--- config.mk ---
export PLATFORM = ihp-sg13g2
export DESIGN_NAME = pdp8_iot_master_flat
export DESIGN_NICKNAME = d
export VERILOG_FILES = /design/src/rtl/pdp8_iot_master_if.sv /design/src/rtl/pdp8_iot_master.sv /design/src/flat_wrapper.sv
export SDC_FILE = /design/constraint.sdc
export NUM_CORES = 1
export LEC_CHECK = 0
export BUFFER_PORTS_ARGS = -buffer_cell sg13g2_buf_2
export CAP_MARGIN = 20
export CORE_UTILIZATION = 40
export DETAILED_ROUTE_END_ITERATION = 16
export HOLD_SLACK_MARGIN = 0.08
export PLACE_DENSITY = 0.67
export SYNTH_ARGS = -nofsm -noshare
export SYNTH_HDL_FRONTEND = slang
export SYNTH_SLANG_ARGS = --single-unit
--- constraint.sdc ---
create_clock -name clk -period 1.4 [get_ports clk]
set_input_delay 0.07 -clock clk [delete_from_list [all_inputs] [get_ports clk]]
set_output_delay 0.07 -clock clk [all_outputs]
set_load 0.005 [all_outputs]
--- src/rtl/pdp8_iot_master_if.sv ---
// -----------------------------------------------------------------------------
// pdp8_iot_master_if
//   PDP-8 programmed-I/O bus between the CPU-side IOT initiator and the
//   peripherals (teletype etc.).
//
//   master -> slave : io_dev   (6)  device address
//                     io_op    (3)  operation code
//                     io_req   (1)  one-cycle strobe qualifying dev/op/wdata
//                     io_wdata (12) AC to device
//                     io_caf   (1)  one-cycle clear-all-flags pulse
//   slave -> master : io_rdata (12) wired-OR read data
//                     io_sac   (1)  load AC from io_rdata
//                     io_skip  (1)  skip response
//                     io_ack   (1)  device acknowledge
//                     io_irq   (1)  OR of device interrupt requests
// -----------------------------------------------------------------------------
interface pdp8_iot_master_if;
    logic [5:0]  io_dev;
    logic [2:0]  io_op;
    logic        io_req;
    logic [11:0] io_wdata;
    logic        io_caf;
    logic [11:0] io_rdata;
    logic        io_sac;
    logic        io_skip;
    logic        io_ack;
    logic        io_irq;

    modport master (
        output io_dev, io_op, io_req, io_wdata, io_caf,
        input  io_rdata, io_sac, io_skip, io_ack, io_irq
    );

    modport slave (
        input  io_dev, io_op, io_req, io_wdata, io_caf,
        output io_rdata, io_sac, io_skip, io_ack, io_irq
    );
endinterface

--- src/rtl/pdp8_iot_master.sv ---
// -----------------------------------------------------------------------------
// pdp8_iot_master
//   CPU-side initiator for PDP-8 IOT instructions (6ddo). External devices get
//   a single-cycle io_req strobe and their responses are sampled in that same
//   cycle. Device 00 is handled locally: interrupt enable with the
//   one-instruction ION delay, SKON/ION/IOF/SRQ/CAF and interrupt request
//   gating. Fixed latency: start (cycle 0) -> ISSUE (cycle 1) -> done (cycle 2).
//
//   clk, rst      clock; synchronous active-high reset
//   start         one-cycle request to execute instr (ignored while busy)
//   instr[8:0]    [8:3] device, [2:0] op
//   ac_in[11:0]   AC captured at start
//   insn_end      pulse at the end of every instruction (clocks the ION delay)
//   int_ack       CPU is taking the interrupt
//   busy          IOT issuing on the bus
//   done          one-cycle completion pulse; ac_out/ac_load/skip/noack valid
//   int_en        interrupt enable flip-flop
//   int_req       interrupt request to the CPU
//   bus           programmed-I/O bus (master side)
// -----------------------------------------------------------------------------
module pdp8_iot_master (
    input  logic        clk,
    input  logic        rst,
    input  logic        start,
    input  logic [8:0]  instr,
    input  logic [11:0] ac_in,
    input  logic        insn_end,
    input  logic        int_ack,
    output logic        busy,
    output logic        done,
    output logic [11:0] ac_out,
    output logic        ac_load,
    output logic        skip,
    output logic        noack,
    output logic        int_en,
    output logic        int_req,
    pdp8_iot_master_if.master bus
);

    typedef enum logic [1:0] {
        S_IDLE     = 2'd0,
        S_ISSUE    = 2'd1,
        S_COMPLETE = 2'd2
    } state_e;

    localparam logic [2:0] OP_SKON = 3'd0;
    localparam logic [2:0] OP_ION  = 3'd1;
    localparam logic [2:0] OP_IOF  = 3'd2;
    localparam logic [2:0] OP_SRQ  = 3'd3;
    localparam logic [2:0] OP_CAF  = 3'd7;

    state_e      state_q, state_d;
    logic [5:0]  dev_q, dev_d;
    logic [2:0]  op_q, op_d;
    logic [11:0] ac_q, ac_d;
    // Results are resolved during ISSUE and presented during COMPLETE.
    logic        res_skip_q, res_skip_d;
    logic        res_load_q, res_load_d;
    logic [11:0] res_ac_q, res_ac_d;
    logic        res_noack_q, res_noack_d;
    logic        int_en_q, int_en_d;
    logic [1:0]  delay_q, delay_d;

    // NOTE: the reset here is synchronous, so it sits inside the clocked branch
    // rather than in the sensitivity list.
    always_ff @(posedge clk) begin
        if (rst) begin
            state_q     <= S_IDLE;
            dev_q       <= '0;
            op_q        <= '0;
            ac_q        <= '0;
            res_skip_q  <= 1'b0;
            res_load_q  <= 1'b0;
            res_ac_q    <= '0;
            res_noack_q <= 1'b0;
            int_en_q    <= 1'b0;
            delay_q     <= '0;
        end else begin
            // NOTE: non-blocking assignments so every flop samples the values
            // from before this edge, independent of statement order.
            state_q     <= state_d;
            dev_q       <= dev_d;
            op_q        <= op_d;
            ac_q        <= ac_d;
            res_skip_q  <= res_skip_d;
            res_load_q  <= res_load_d;
            res_ac_q    <= res_ac_d;
            res_noack_q <= res_noack_d;
            int_en_q    <= int_en_d;
            delay_q     <= delay_d;
        end
    end

    always_comb begin
        // NOTE: every signal gets a default first so no path leaves it
        // unassigned, which would otherwise infer a latch.
        state_d     = state_q;
        dev_d       = dev_q;
        op_d        = op_q;
        ac_d        = ac_q;
        res_skip_d  = res_skip_q;
        res_load_d  = res_load_q;
        res_ac_d    = res_ac_q;
        res_noack_d = res_noack_q;
        int_en_d    = int_en_q;
        delay_d     = delay_q;

        busy    = 1'b0;
        done    = 1'b0;
        ac_out  = '0;
        ac_load = 1'b0;
        skip    = 1'b0;
        noack   = 1'b0;

        // Address/data hold their last command; only io_req qualifies them.
        bus.io_dev   = dev_q;
        bus.io_op    = op_q;
        bus.io_wdata = ac_q;
        bus.io_req   = 1'b0;
        bus.io_caf   = 1'b0;

        // ION delay: counts instruction ends; the 1->0 step enables interrupts.
        if (insn_end && delay_q != 2'd0) begin
            delay_d = delay_q - 2'd1;
            if (delay_q == 2'd1) begin
                int_en_d = 1'b1;
            end
        end

        unique case (state_q)
            S_IDLE: begin
                if (start) begin
                    dev_d   = instr[8:3];
                    op_d    = instr[2:0];
                    ac_d    = ac_in;
                    state_d = S_ISSUE;
                end
            end

            S_ISSUE: begin
                busy    = 1'b1;
                state_d = S_COMPLETE;
                if (dev_q != 6'd0) begin
                    // Responders are combinational, so their answer is
                    // available within this single strobe cycle.
                    bus.io_req  = 1'b1;
                    res_noack_d = ~bus.io_ack;
                    res_skip_d  = bus.io_ack & bus.io_skip;
                    res_load_d  = bus.io_ack & bus.io_sac;
                    res_ac_d    = bus.io_sac ? bus.io_rdata : ac_q;
                end else begin
                    res_noack_d = 1'b0;
                    res_skip_d  = 1'b0;
                    res_load_d  = 1'b0;
                    res_ac_d    = ac_q;
                    unique case (op_q)
                        OP_SKON: begin
                            res_skip_d = int_en_q;
                            int_en_d   = 1'b0;
                            delay_d    = 2'd0;
                        end
                        OP_ION: begin
                            delay_d = 2'd2;
                        end
                        OP_IOF: begin
                            int_en_d = 1'b0;
                            delay_d  = 2'd0;
                        end
                        OP_SRQ: begin
                            res_skip_d = bus.io_irq;
                        end
                        OP_CAF: begin
                            bus.io_caf = 1'b1;
                            int_en_d   = 1'b0;
                            delay_d    = 2'd0;
                            res_load_d = 1'b1;
                            res_ac_d   = '0;
                        end
                        default: ;
                    endcase
                end
            end

            S_COMPLETE: begin
                // busy is already low here: the next IOT may start in the
                // same cycle its predecessor reports done.
                done    = 1'b1;
                skip    = res_skip_q;
                ac_load = res_load_q;
                ac_out  = res_ac_q;
                noack   = res_noack_q;
                if (start) begin
                    dev_d   = instr[8:3];
                    op_d    = instr[2:0];
                    ac_d    = ac_in;
                    state_d = S_ISSUE;
                end else begin
                    state_d = S_IDLE;
                end
            end

            default: state_d = S_IDLE;
        endcase

        // Taking the interrupt overrides everything, including a delay that
        // would expire in this very cycle.
        if (int_ack) begin
            int_en_d = 1'b0;
            delay_d  = 2'd0;
        end
    end

    assign int_en  = int_en_q;
    assign int_req = int_en_q & bus.io_irq & (delay_q == 2'd0);

endmodule

--- src/flat_wrapper.sv ---
// flat-port wrapper written by rule: the top's interface ports become plain ports
module pdp8_iot_master_flat 
  (clk, rst, start, instr, ac_in, insn_end, int_ack, busy, done, ac_out, ac_load, skip, noack, int_en, int_req, bus_io_dev, bus_io_op, bus_io_req, bus_io_wdata, bus_io_caf, bus_io_rdata, bus_io_sac, bus_io_skip, bus_io_ack, bus_io_irq);
  pdp8_iot_master_if bus_i ();
  input  logic clk;
  input  logic rst;
  input  logic start;
  input  logic [8:0] instr;
  input  logic [11:0] ac_in;
  input  logic insn_end;
  input  logic int_ack;
  output logic busy;
  output logic done;
  output logic [11:0] ac_out;
  output logic ac_load;
  output logic skip;
  output logic noack;
  output logic int_en;
  output logic int_req;
  output wire logic [$bits(bus_i.io_dev)-1:0] bus_io_dev;
  output wire logic [$bits(bus_i.io_op)-1:0] bus_io_op;
  output wire logic [$bits(bus_i.io_req)-1:0] bus_io_req;
  output wire logic [$bits(bus_i.io_wdata)-1:0] bus_io_wdata;
  output wire logic [$bits(bus_i.io_caf)-1:0] bus_io_caf;
  input wire logic [$bits(bus_i.io_rdata)-1:0] bus_io_rdata;
  input wire logic [$bits(bus_i.io_sac)-1:0] bus_io_sac;
  input wire logic [$bits(bus_i.io_skip)-1:0] bus_io_skip;
  input wire logic [$bits(bus_i.io_ack)-1:0] bus_io_ack;
  input wire logic [$bits(bus_i.io_irq)-1:0] bus_io_irq;
  assign bus_io_dev = bus_i.io_dev;
  assign bus_io_op = bus_i.io_op;
  assign bus_io_req = bus_i.io_req;
  assign bus_io_wdata = bus_i.io_wdata;
  assign bus_io_caf = bus_i.io_caf;
  assign bus_i.io_rdata = bus_io_rdata;
  assign bus_i.io_sac = bus_io_sac;
  assign bus_i.io_skip = bus_io_skip;
  assign bus_i.io_ack = bus_io_ack;
  assign bus_i.io_irq = bus_io_irq;
  pdp8_iot_master u_core (.clk(clk), .rst(rst), .start(start), .instr(instr), .ac_in(ac_in), .insn_end(insn_end), .int_ack(int_ack), .busy(busy), .done(done), .ac_out(ac_out), .ac_load(ac_load), .skip(skip), .noack(noack), .int_en(int_en), .int_req(int_req), .bus(bus_i));
endmodule
; Word-level counts from Yosys, hierarchy flattened
; Index checks and enable logic that the tools add are counted.
[totals]
word_cells = 64
in_bits = 42
reg_bits = 41
out_inout_bits = 42
[op_classes]
addsub = 1
muxes = 30
n_bitwise = 5
n_eq_ne = 8
n_reduce_logical = 10
[ops]
columns = operator, n
row1 = 12-bit 2-to-1 mux, 4
row2 = 1-bit 2-to-1 mux, 19
row3 = 2-bit 2-to-1 mux, 4
row4 = "3-bit by 2-bit == test with 1-bit output, second input constant", 2
row5 = 2-bit one-hot mux with 3 select lines, 1
row6 = 6-bit nonzero test, 1
row7 = 1-bit AND, 4
row8 = "2-bit by 1-bit == test with 1-bit output, second input constant", 2
row9 = 2-bit logical NOT, 2
row10 = 2-bit one-hot mux with 2 select lines, 1
row11 = 2-bit OR reduction, 2
row12 = "3-bit by 1-bit == test with 1-bit output, second input constant", 1
row13 = "3-bit == test, second input constant", 1
row14 = 3-bit logical NOT, 1
row15 = 3-bit OR reduction, 1
row16 = "2-bit == test, second input constant", 1
row17 = "2-bit inequality test, second input constant", 1
row18 = 1-bit one-hot mux with 2 select lines, 1
row19 = 2-bit AND reduction, 1
row20 = 2-bit nonzero test, 1
row21 = "2-bit by 1-bit subtractor with 2-bit output, second input constant", 1
row22 = 1-bit logical AND, 1
row23 = 1-bit inverter, 1

; Longest topological paths before layout
; Gate-level depths: netlist (run 1).
[logic_depth]
word_depth = 6
mapped_depth = 5

; Worst setup path before layout (run 1)
; Ideal clock, no wire load.
[synth_timing]
path_type = register to register
from = register u_core.dev_q[5], in the netlist u_core.bus.io_dev[5]
to = register u_core.res_ac_q[0]
t_arrival_ps = 888
required_ps = 1262
setup_ps = 138
period_less_slack_ps = 1026
path_buffers = 1
setup_slack_ps = 374
path_stages_with_launch = 6
cell_sequence = dfrbpq_1 -> or4_1 -> o21ai_1 -> buf_8 -> nand3_1 -> a221oi_1
[synth_between]
elab_chain_cells = 2
[synth_rtl]
columns = element, line
row1 = start: declaration, pdp8_iot_master.sv:53  ; logic [5:0] dev_q, dev_d;
row2 = start signal: assignment, pdp8_iot_master.sv:82  ; dev_q <= dev_d;
row3 = 6-bit nonzero test, pdp8_iot_master.sv:143  ; if (dev_q != 6'd0) begin
row4 = 12-bit 2-to-1 mux, pdp8_iot_master.sv:143
row5 = end signal: assignment, pdp8_iot_master.sv:87  ; res_ac_q <= res_ac_d;
row6 = end: declaration, pdp8_iot_master.sv:59  ; logic [11:0] res_ac_q, res_ac_d;
; Every way passes these cells.
; A chain may end at the register's enable or synchronous reset.

; Worst setup path after layout (run 1)
[layout_timing]
from = register u_core.dev_q[5], in the netlist u_core.bus.io_dev[5]
to = register u_core.delay_q[0]
[layout_between]
elab_chain_cells = 3
[layout_rtl]
columns = element, line
row1 = 6-bit nonzero test, pdp8_iot_master.sv:143
row2 = 2-bit 2-to-1 mux, pdp8_iot_master.sv:143
row3 = 2-bit 2-to-1 mux, pdp8_iot_master.sv:130  ; unique case (state_q)
row4 = end signal: assignment, pdp8_iot_master.sv:90  ; delay_q <= delay_d;
row5 = end: declaration, pdp8_iot_master.sv:62  ; logic [1:0] delay_q, delay_d;
; Every way passes these cells.

==> results of run 1 <==
[area by class of cell]
type | instances | area (um2) | share of cell area
inverter | 19 | 103.4 | 0.01843
multi-input combinational | 160 | 1504 | 0.2680
tie | 41 | 297.6 | 0.05302
sequential | 41 | 2009 | 0.3579
clock inverter | 7 | 38.10 | 0.006790
timing repair buffer | 143 | 1530 | 0.2726
clock buffer | 9 | 130.6 | 0.02328
[per-stage QoR]
step / total power (W) / cells / cell area [um2] / hold WS, ns
after global placement: 0.001940 / 368 / 4848 / 0.2425
final: 0.002510 / 420 / 5612 / 0.08676
after floorplan: 0.001829 / 278 / 4053 / 0.1758
after CTS: 0.002529 / 420 / 5605 / 0.08131
after detailed placement: 0.001944 / 368 / 4848 / 0.2441
after global routing: 0.002620 / 420 / 5612 / 0.09556
[report_power, final]
group          total [W]  internal [W]  switching, W
registers        0.00169       0.00166     0.0000284
clock network   0.000524      0.000251      0.000272
logic           0.000301      0.000158      0.000142
total            0.00251       0.00207      0.000443
[flip-flops by register name, summed over array words and instances, names as in the netlist]
| signal | cells |
|---|---|
| u_core.bus.io_wdata | 12 |
| u_core.delay_q | 2 |
| u_core.res_skip_q | 1 |
| u_core.res_load_q | 1 |
| u_core.int_en | 1 |
| u_core.bus.io_dev | 6 |
| u_core.res_noack_q | 1 |
| u_core.res_ac_q | 12 |
| u_core.state_q | 2 |
| u_core.bus.io_op | 3 |
[how the worst max path moves through the flow]
stage                                            from                              end  slack (ns)  cells past startpoint
floorplan           u_core.bus.io_dev[5]$_SDFFE_PP0P_  u_core.res_ac_q[0]$_SDFFE_PP0P_        0.37                      5
global placement    u_core.bus.io_dev[5]$_SDFFE_PP0P_  u_core.res_ac_q[2]$_SDFFE_PP0P_        0.26                      5
detailed placement  u_core.bus.io_dev[5]$_SDFFE_PP0P_  u_core.res_ac_q[5]$_SDFFE_PP0P_        0.19                      5
CTS                 u_core.bus.io_dev[5]$_SDFFE_PP0P_     u_core.delay_q[0]$_SDFF_PP0_        0.04                      4
global route        u_core.bus.io_dev[5]$_SDFFE_PP0P_  u_core.res_ac_q[0]$_SDFFE_PP0P_        0.04                      5
finish              u_core.bus.io_dev[5]$_SDFFE_PP0P_     u_core.delay_q[0]$_SDFF_PP0_        0.17                      4
[what timing repair did]
item                                    in CTS  in global routing
endpoints found under the setup margin       0                  1
endpoints found under the hold margin       36                  0
hold buffers                                36                  0
setup buffers                                0                  0
resized for setup                            0                  1
[cell usage after synthesis, drive strengths merged (3+ instances only)]
master / number / area [um2]
nor2: 7 / 50.80
a21oi: 36 / 326.6
nand3: 12 / 108.9
dfrbpq: 41 / 2009
and2: 18 / 163.3
inv: 19 / 103.4
o21ai: 3 / 27.22
a221oi: 17 / 246.8
nand2: 46 / 333.8
nand2b: 3 / 27.22
buf: 17 / 147.0
[critical path: stages (launching register included)]
cell           delay [ns]
dfrbpq_1             0.21
or4_1                0.24
nor3_2               0.17
a221oi_1             0.11
dlygate4sd3_1        0.39
[routing by layer]
layer,global-route usage,vias to the layer above,share of wire
Metal1,-,1160,-
Metal2,0.2044,926,0.58
Metal3,0.1023,43,0.39
Metal4,0,0,0.023
Metal5,0,-,0
[cells by family after synthesis]
kind of cell,Yosys count,share of synthesized area
other,1,0.001929
buffers and inverters,36,0.06654
flip-flops,41,0.5338
AO/OA/AOI/OAI,60,0.1721
AND/OR/NAND/NOR,99,0.2218
XOR/XNOR,1,0.003857
==> flow_summary.ini, run 1 <==
[power_and_ir_drop]
worst_ir_drop_vdd_mv = 5.866
p_leak_nw = 250.8
power-per-cell-area_mw_per_mm2 = 447.3

[drt]
post_drt_via_cell_ratio = 5.069
detail-route-antenna-nets = 0
wl_per_cell_um = 21.72
first_pass_iteration_count_of_the_detailed_router = 4
metal2_length_um = 5320
metal3WireLength_um = 3594
initialDrtViolationCount = 83
wirelength_um = 9124
routed-via-count = 2129
route.detailed.drc = 0
wl_metal4_um = 209

[sta]
timing.max_slew.rel_slack = 0.8876
unrepaired_setup_endpoints_after_global_routing = false
fin_tns_setup_ns = 0
final.min_clock_period_ns = 1.233
report.final.slew_viol_count = 0
final-setup-viol-count = 0
fmax_mhz = 811.0
drv_fanout = 0
tightestPinTransition_ns = 0.2818
clock-skew-final_ns = 0.003644
final.period_utilization = 0.8808
setup_slack_ns = 0.1669
final_hold_violation_count = 0

[cts]
maximum_buffer_depth_of_the_clock_tree = 2
cts_inserted_buffers = 9
path_clk_slew_ns = 0.04
cts_root_buffer_type = buf_4
cts_tree = built
insertion_delay_of_the_later_clocked_pin_in_the_worst_skew_pair_ns = 0.22
clock_tree.htree_level_count = 3
clock_sink_count = 41

[cells_and_area]
antenna_cells_inserted = 0
drive_above_1_share = 0.2286
design.final.nets = 457
layout.cells.most_common_list = buf_2 (83), nand2_1 (46), dfrbpq_1 (41), tiehi (41)
synthToLayoutAreaGrowth_pct = 49.13
mostFrequentLayoutCell = buf_2
filler_cell_count = 503
finish.utilization = 0.6155

[placement]
port-buffer-count = 83
gp_congestion = 0.5038
dp_hpwl_um = 6872
post-place-ws_ns = 0.1902

[critical_path]
reg_to_reg_setup_timing_slack_ns = 0.17
worst_setup_path_start_kind = register
cp_data_required_time_ns = 1.51
nature_of_the_critical_path_endpoint = register
reg2regPathDepth = 4
worst-endpoint-arrival_ns = 1.34
reg2reg_from = u_core.bus.io_dev[5]$_SDFFE_PP0P_
critical_path.reg2reg.endpoint = u_core.delay_q[0]$_SDFF_PP0_
timing_worst_setup_path_type = reg2reg
timing.critical_path.fanout_max = 5

[flow_run]
cap_viol_max_count = 0

[die]
initial_core_util = 0.4127
fp.coreArea_mm2 = 0.009117
ioPinCount = 84
floorplan.die.height_um = 132.0
floorplan.tapcells = 0
std_cell_rows = 25
die_w_um = 132.0
dieArea_mm2 = 0.01742

[run_status]
outcome = finished clean

[logic_synthesis]
postSynthCellCount = 238
synth_flop_cell = dfrbpq_1
postSynthRegisterBits = 41
ys_seq_area_frac = 0.5338
synth_warnings = 1
avgSynthCellArea_um2 = 15.81
post_synth_instance_area_mm2 = 0.003763
yosys.cell_types.count = 26

[grt]
grt_start_max_net_pins = 9
grt_overflow = 0
globalRouteTotalUtil = 0.07333
initial_antenna_violation_count = 0
first_global_vias = 2207
wire_length_of_the_first_global_routing_pass_um = 14210

[hold_path]
holdPathStages = 3
min_from = bus_io_rdata[11]
min_path_type = in2reg
whs_endpoint = u_core.res_ac_q[11]$_SDFFE_PP0P_
Power figures use the tool's default switching activity.
==> inputs of run 2 (changes only) <==
==> constraint.sdc (replaced) <==
create_clock -name clk -period 1.4 [get_ports clk]
set_input_delay 0.07 -clock clk [delete_from_list [all_inputs] [get_ports clk]]
set_output_delay 0.07 -clock clk [all_outputs]
set_load 0.05 [all_outputs]
==> run 2 against run 1 <==
Final cell count did not move; hold slack better by 0.024 ns; critical path depth unchanged; global-route usage about the same; setup slack worse by 0.0062 ns; core utilization barely moved; fmax shrank 0.50%; design area hardly changed; sequential share of layout area is essentially flat; register-to-register slack about the same; non-clock buffer count unchanged; die area unchanged; critical path type unchanged.
==> flow_summary.ini, run 2 (synthesized netlist as in run 1, its figures left out) <==
[critical_path]
nature_of_the_critical_path_endpoint = register
timing_worst_setup_path_type = reg2reg
critical_path.reg2reg.endpoint = u_core.delay_q[0]$_SDFF_PP0_
cp_data_required_time_ns = 1.52
worst-endpoint-arrival_ns = 1.36
reg2regPathDepth = 4
timing.critical_path.fanout_max = 6
worst_setup_path_start_kind = register
reg2reg_from = u_core.state_q[0]$_SDFFE_PP0P_
reg_to_reg_setup_timing_slack_ns = 0.16

[sta]
final.period_utilization = 0.8852
fin_tns_setup_ns = 0
unrepaired_setup_endpoints_after_global_routing = false
fmax_mhz = 806.9
clock-skew-final_ns = 0.007237
timing.max_slew.rel_slack = 0.8978
hold-worst-slack_ns = 0.1105
tightestPinTransition_ns = 0.2564
final.min_clock_period_ns = 1.239
report.final.slew_viol_count = 0
final-setup-viol-count = 0
final_hold_violation_count = 0
drv_fanout = 0

[cts]
insertion_delay_of_the_later_clocked_pin_in_the_worst_skew_pair_ns = 0.23
path_clk_slew_ns = 0.04
clock_sink_count = 41
maximum_buffer_depth_of_the_clock_tree = 2
clock_tree.htree_level_count = 3
cts_tree = built
cts_post_setup_buffers_inserted = 0
cts_root_buffer_type = buf_4
cts_inserted_buffers = 9

[cells_and_area]
layout.cells.most_common_list = buf_2 (83), nand2_1 (46), dfrbpq_1 (41), tiehi (41), dlygate4sd3_1 (37)
mostFrequentLayoutCell = buf_2
design.final.nets = 457
post_layout_nonfiller_instances = 420
sequential_cell_area_mm2 = 0.002009
filler_cell_count = 506
antenna_cells_inserted = 0
drive_above_1_share = 0.2262
finish.utilization = 0.6157
multi_input_area_mm2 = 0.001504
synthToLayoutAreaGrowth_pct = 49.18

[drt]
routed-via-count = 2120
route.detailed.drc = 0
wl_per_cell_um = 21.76
initialDrtViolationCount = 140
first_pass_iteration_count_of_the_detailed_router = 6
post_drt_via_cell_ratio = 5.048
detail-route-antenna-nets = 0
wirelength_um = 9138

[power_and_ir_drop]
worst_ir_drop_vdd_mv = 9.577
power-per-cell-area_mw_per_mm2 = 460.9
p_leak_nw = 248.9

[placement]
gp_congestion = 0.5030
place.detailed.instances = 367
dp_hpwl_um = 6874
port-buffer-count = 83

[die]
die_w_um = 132.0
initial_core_util = 0.4127
ioPinCount = 84
fp.coreArea_mm2 = 0.009117
floorplan.tapcells = 0
std_cell_rows = 25
floorplan.die.height_um = 132.0
dieArea_mm2 = 0.01742

[hold_path]
min_path_type = in2reg
min_from = rst
holdPathStages = 3
whs_endpoint = u_core.int_en$_SDFF_PP0_

[grt]
globalRouteTotalUtil = 0.07373
wire_length_of_the_first_global_routing_pass_um = 14190
grt_start_max_net_pins = 9
first_global_vias = 2236
initial_antenna_violation_count = 0
grt_overflow = 0

[run_status]
outcome = finished clean

[flow_run]
cap_viol_max_count = 0
run 2: cell count changes in the layout (fill, tap and decap cells not counted):
cell,change
buf_4,-1
dlygate4sd3_1,+1
run 2: timing repair:
action,CTS,global route
hold endpoints to repair,37,0
gates resized for setup,0,1
hold buffers,37,0
setup endpoints to repair,0,1
run 2: where the power goes:
group	total (W)	internal, W	switching (W)
combinational	0.000368	0.000159	0.000208
sequential	0.00168	0.00166	0.0000280
clock	0.000535	0.000251	0.000283
run 2: layout make-up:
cell class / count / area share
repair buffers: 143 / 0.2728
tie cells: 41 / 0.05301
flip-flops and latches: 41 / 0.3578
clock buffers: 9 / 0.02327
inverters: 19 / 0.01842
multi-input cells: 160 / 0.2679
clock inverters: 7 / 0.006787
run 2: through the flow:
| step | instance area (um2) | setup slack, ns | power (W) |
|---|---|---|---|
| after floorplan | 4053 | 0.1559 | 0.001895 |
| after global placement | 4834 | 0.2578 | 0.002005 |
| after detailed placement | 4834 | 0.2242 | 0.002009 |
| after CTS | 5607 | 0.02691 | 0.002606 |
| after global routing | 5614 | 0.05117 | 0.002688 |
| final | 5614 | 0.1607 | 0.002587 |
run 2: critical path, cell delays in order, from the launching register on:
cell	delay, ns
dfrbpq_1	0.22
nand2b_1	0.18
nor3_2	0.22
a221oi_1	0.11
dlygate4sd3_1	0.39
run 2: routing by layer:
metal / global-route usage / routed length (um) / vias to the layer above
Metal1: - / - / 1162
Metal2: 0.2049 / 5368 / 911
Metal3: 0.1033 / 3569 / 45
Metal4: 0 / 189 / 2
Metal5: 0 / 10 / -
run 2: how the worst max path moves through the flow:
stage	slack, ns	cells past startpoint	end	from
after floorplan	0.16	3	bus_io_caf	u_core.bus.io_dev[5]$_SDFFE_PP0P_
final	0.16	4	u_core.delay_q[0]$_SDFF_PP0_	u_core.state_q[0]$_SDFFE_PP0P_
after global routing	0.05	4	bus_io_caf	u_core.bus.io_dev[5]$_SDFFE_PP0P_
after CTS	0.03	4	u_core.delay_q[0]$_SDFF_PP0_	u_core.bus.io_dev[5]$_SDFFE_PP0P_
after global placement	0.26	5	u_core.res_ac_q[2]$_SDFFE_PP0P_	u_core.bus.io_dev[5]$_SDFFE_PP0P_
after detailed placement	0.22	5	u_core.res_ac_q[10]$_SDFFE_PP0P_	u_core.bus.io_dev[5]$_SDFFE_PP0P_
==> inputs of run 3 (changes only) <==
==> constraint.sdc (replaced) <==
create_clock -name clk -period 1.4 [get_ports clk]
set_input_delay 0.21 -clock clk [delete_from_list [all_inputs] [get_ports clk]]
set_output_delay 0.21 -clock clk [all_outputs]
set_load 0.05 [all_outputs]
==> run 3 against run 2 <==
Core utilization fell by 6.6 points; die area did not move; critical endpoint is now bus_io_caf; via count fell by 10%; final cell count fell by 8.6%; clock skew fell by 0.0030 ns; non-clock buffer count fell by 36; clock power barely moved; setup slack got worse by 0.062 ns; design area fell by 11%; sequential power barely moved.
==> flow_summary.ini, run 3 (synthesized netlist as in run 1, its figures left out) <==
[run_status]
outcome = finished clean

[cts]
clock_sink_count = 41
cts_inserted_buffers = 9
path_clk_slew_ns = 0.04
cts_tree = built
maximum_buffer_depth_of_the_clock_tree = 2
ctsHoldBuffers = 0
cts_root_buffer_type = buf_4
insertion_delay_of_the_later_clocked_pin_in_the_worst_skew_pair_ns = 0.23
cts_post_setup_buffers_inserted = 0
clock_tree.htree_level_count = 3

[hold_path]
min_from = rst
min_path_type = in2reg
whs_endpoint = u_core.res_skip_q$_SDFFE_PP0P_
holdPathStages = 2

[critical_path]
slowest_stage = nor4_2
cp_data_required_time_ns = 1.19
reg2reg_from = u_core.bus.io_dev[5]$_SDFFE_PP0P_
timing_worst_setup_path_type = reg2out
worst_path_max_stage_delay_ns = 0.24
reg_to_reg_setup_timing_slack_ns = 0.19
timing.critical_path.fanout_max = 4
critical_path.reg2reg.endpoint = u_core.res_ac_q[2]$_SDFFE_PP0P_
reg2regPathDepth = 5
worst_setup_path_start_kind = register
crit_chain = nor4_2, nand2_2, nor3_1, buf_2
nature_of_the_critical_path_endpoint = output port
worstPathBufferInverterCount = 1
critical_path.top_delay_family = simple AND/OR/NAND/NOR gates
worst-endpoint-arrival_ns = 1.09

[sta]
fmax_mhz = 768.4
fin_tns_setup_ns = 0
final-setup-viol-count = 0
drv_fanout = 0
hold-worst-slack_ns = 0.1285
final.period_utilization = 0.9296
timing.max_slew.rel_slack = 0.8660
unrepaired_setup_endpoints_after_global_routing = false
tightestPinTransition_ns = 0.3360
report.final.slew_viol_count = 0
final.min_clock_period_ns = 1.301
clock-skew-final_ns = 0.004257
final_hold_violation_count = 0

[flow_run]
cap_viol_max_count = 0

[placement]
gp_congestion = 0.5034
port-buffer-count = 83
dp_hpwl_um = 6857

[cells_and_area]
design.final.nets = 421
filler_cell_count = 544
synthToLayoutAreaGrowth_pct = 33.27
drive_above_1_share = 0.2500
mostFrequentLayoutCell = buf_2
layout.cells.most_common_list = buf_2 (84), nand2_1 (45), dfrbpq_1 (41), tiehi (41), a21oi_1 (36)
antenna_cells_inserted = 0

[power_and_ir_drop]
p_leak_nw = 271.9
worst_ir_drop_vdd_mv = 4.703
power-per-cell-area_mw_per_mm2 = 503.2

[grt]
grt_overflow = 0
wire_length_of_the_first_global_routing_pass_um = 12660
initial_antenna_violation_count = 0
grt_start_max_net_pins = 9
globalRouteTotalUtil = 0.06587
first_global_vias = 2044

[die]
ioPinCount = 84
std_cell_rows = 25
floorplan.die.height_um = 132.0
floorplan.tapcells = 0
initial_core_util = 0.4127
die_w_um = 132.0
dieArea_mm2 = 0.01742
fp.coreArea_mm2 = 0.009117

[drt]
routed-via-count = 1908
initialDrtViolationCount = 86
post_drt_via_cell_ratio = 4.969
detail-route-antenna-nets = 0
route.detailed.drc = 0
wl_per_cell_um = 21.70
wirelength_um = 8334
metal2_length_um = 4747
wl_metal4_um = 72
metal3WireLength_um = 3514
first_pass_iteration_count_of_the_detailed_router = 4
[run 3: changes by cell type in the layout (fill, tap and decap cells not counted), sizes merged]
| cell | previous run | this run |
|---|---|---|
| buf | 115 | 116 |
| dlygate4sd3 | 37 | 0 |
[run 3: area by class of cell]
| class | count | area (um2) | area share |
|---|---|---|---|
| sequential | 41 | 2009 | 0.4005 |
| multi-input combinational | 160 | 1501 | 0.2992 |
| timing repair buffer | 107 | 936.2 | 0.1867 |
| tie | 41 | 297.6 | 0.05933 |
| clock buffer | 9 | 130.6 | 0.02605 |
| inverter | 19 | 103.4 | 0.02062 |
| clock inverter | 7 | 38.10 | 0.007598 |
[run 3: per-layer routing]
layer   GRT usage  part of all wire
Metal5          0                 0
Metal4          0            0.0086
Metal3     0.1005              0.42
Metal2     0.1721              0.57
[run 3: stage by stage]
stage / util / power (W) / area [um2] / setup slack, ns / std cells
after detailed placement: 0.5311 / 0.002010 / 4843 / 0.2067 / 368
after floorplan: - / 0.001895 / 4053 / 0.01594 / 278
after global routing: 0.5501 / 0.002616 / 5015 / 0.01151 / 384
final: 0.5501 / 0.002524 / 5015 / 0.09855 / 384
after global placement: 0.5311 / 0.002006 / 4843 / 0.2663 / 368
after CTS: 0.5497 / 0.002535 / 5011 / 0.04926 / 384
[run 3: power breakdown]
part	switching, W	total (W)	internal, W
clock network	0.000283	0.000535	0.000251
logic	0.000197	0.000304	0.000107
registers	0.0000283	0.00169	0.00166
total	0.000508	0.00252	0.00201
[run 3: worst max path at each step]
| stage | end | cells after the start | startpoint |
|---|---|---|---|
| 3_3_place_gp | u_core.res_ac_q[5]$_SDFFE_PP0P_ | 5 | u_core.bus.io_dev[5]$_SDFFE_PP0P_ |
| 5_1_grt | bus_io_caf | 4 | u_core.bus.io_dev[5]$_SDFFE_PP0P_ |
| 4_1_cts | bus_io_caf | 4 | u_core.bus.io_dev[0]$_SDFFE_PP0P_ |
| 3_5_place_dp | u_core.res_ac_q[5]$_SDFFE_PP0P_ | 5 | u_core.bus.io_dev[5]$_SDFFE_PP0P_ |
| 6_report | bus_io_caf | 4 | u_core.bus.io_dev[5]$_SDFFE_PP0P_ |
| 2_1_floorplan | bus_io_caf | 3 | u_core.bus.io_dev[5]$_SDFFE_PP0P_ |
[run 3: repair_timing]
action	in CTS	in global routing
resized for setup	0	1
hold endpoints to repair	0	0
endpoints found under the setup margin	0	1
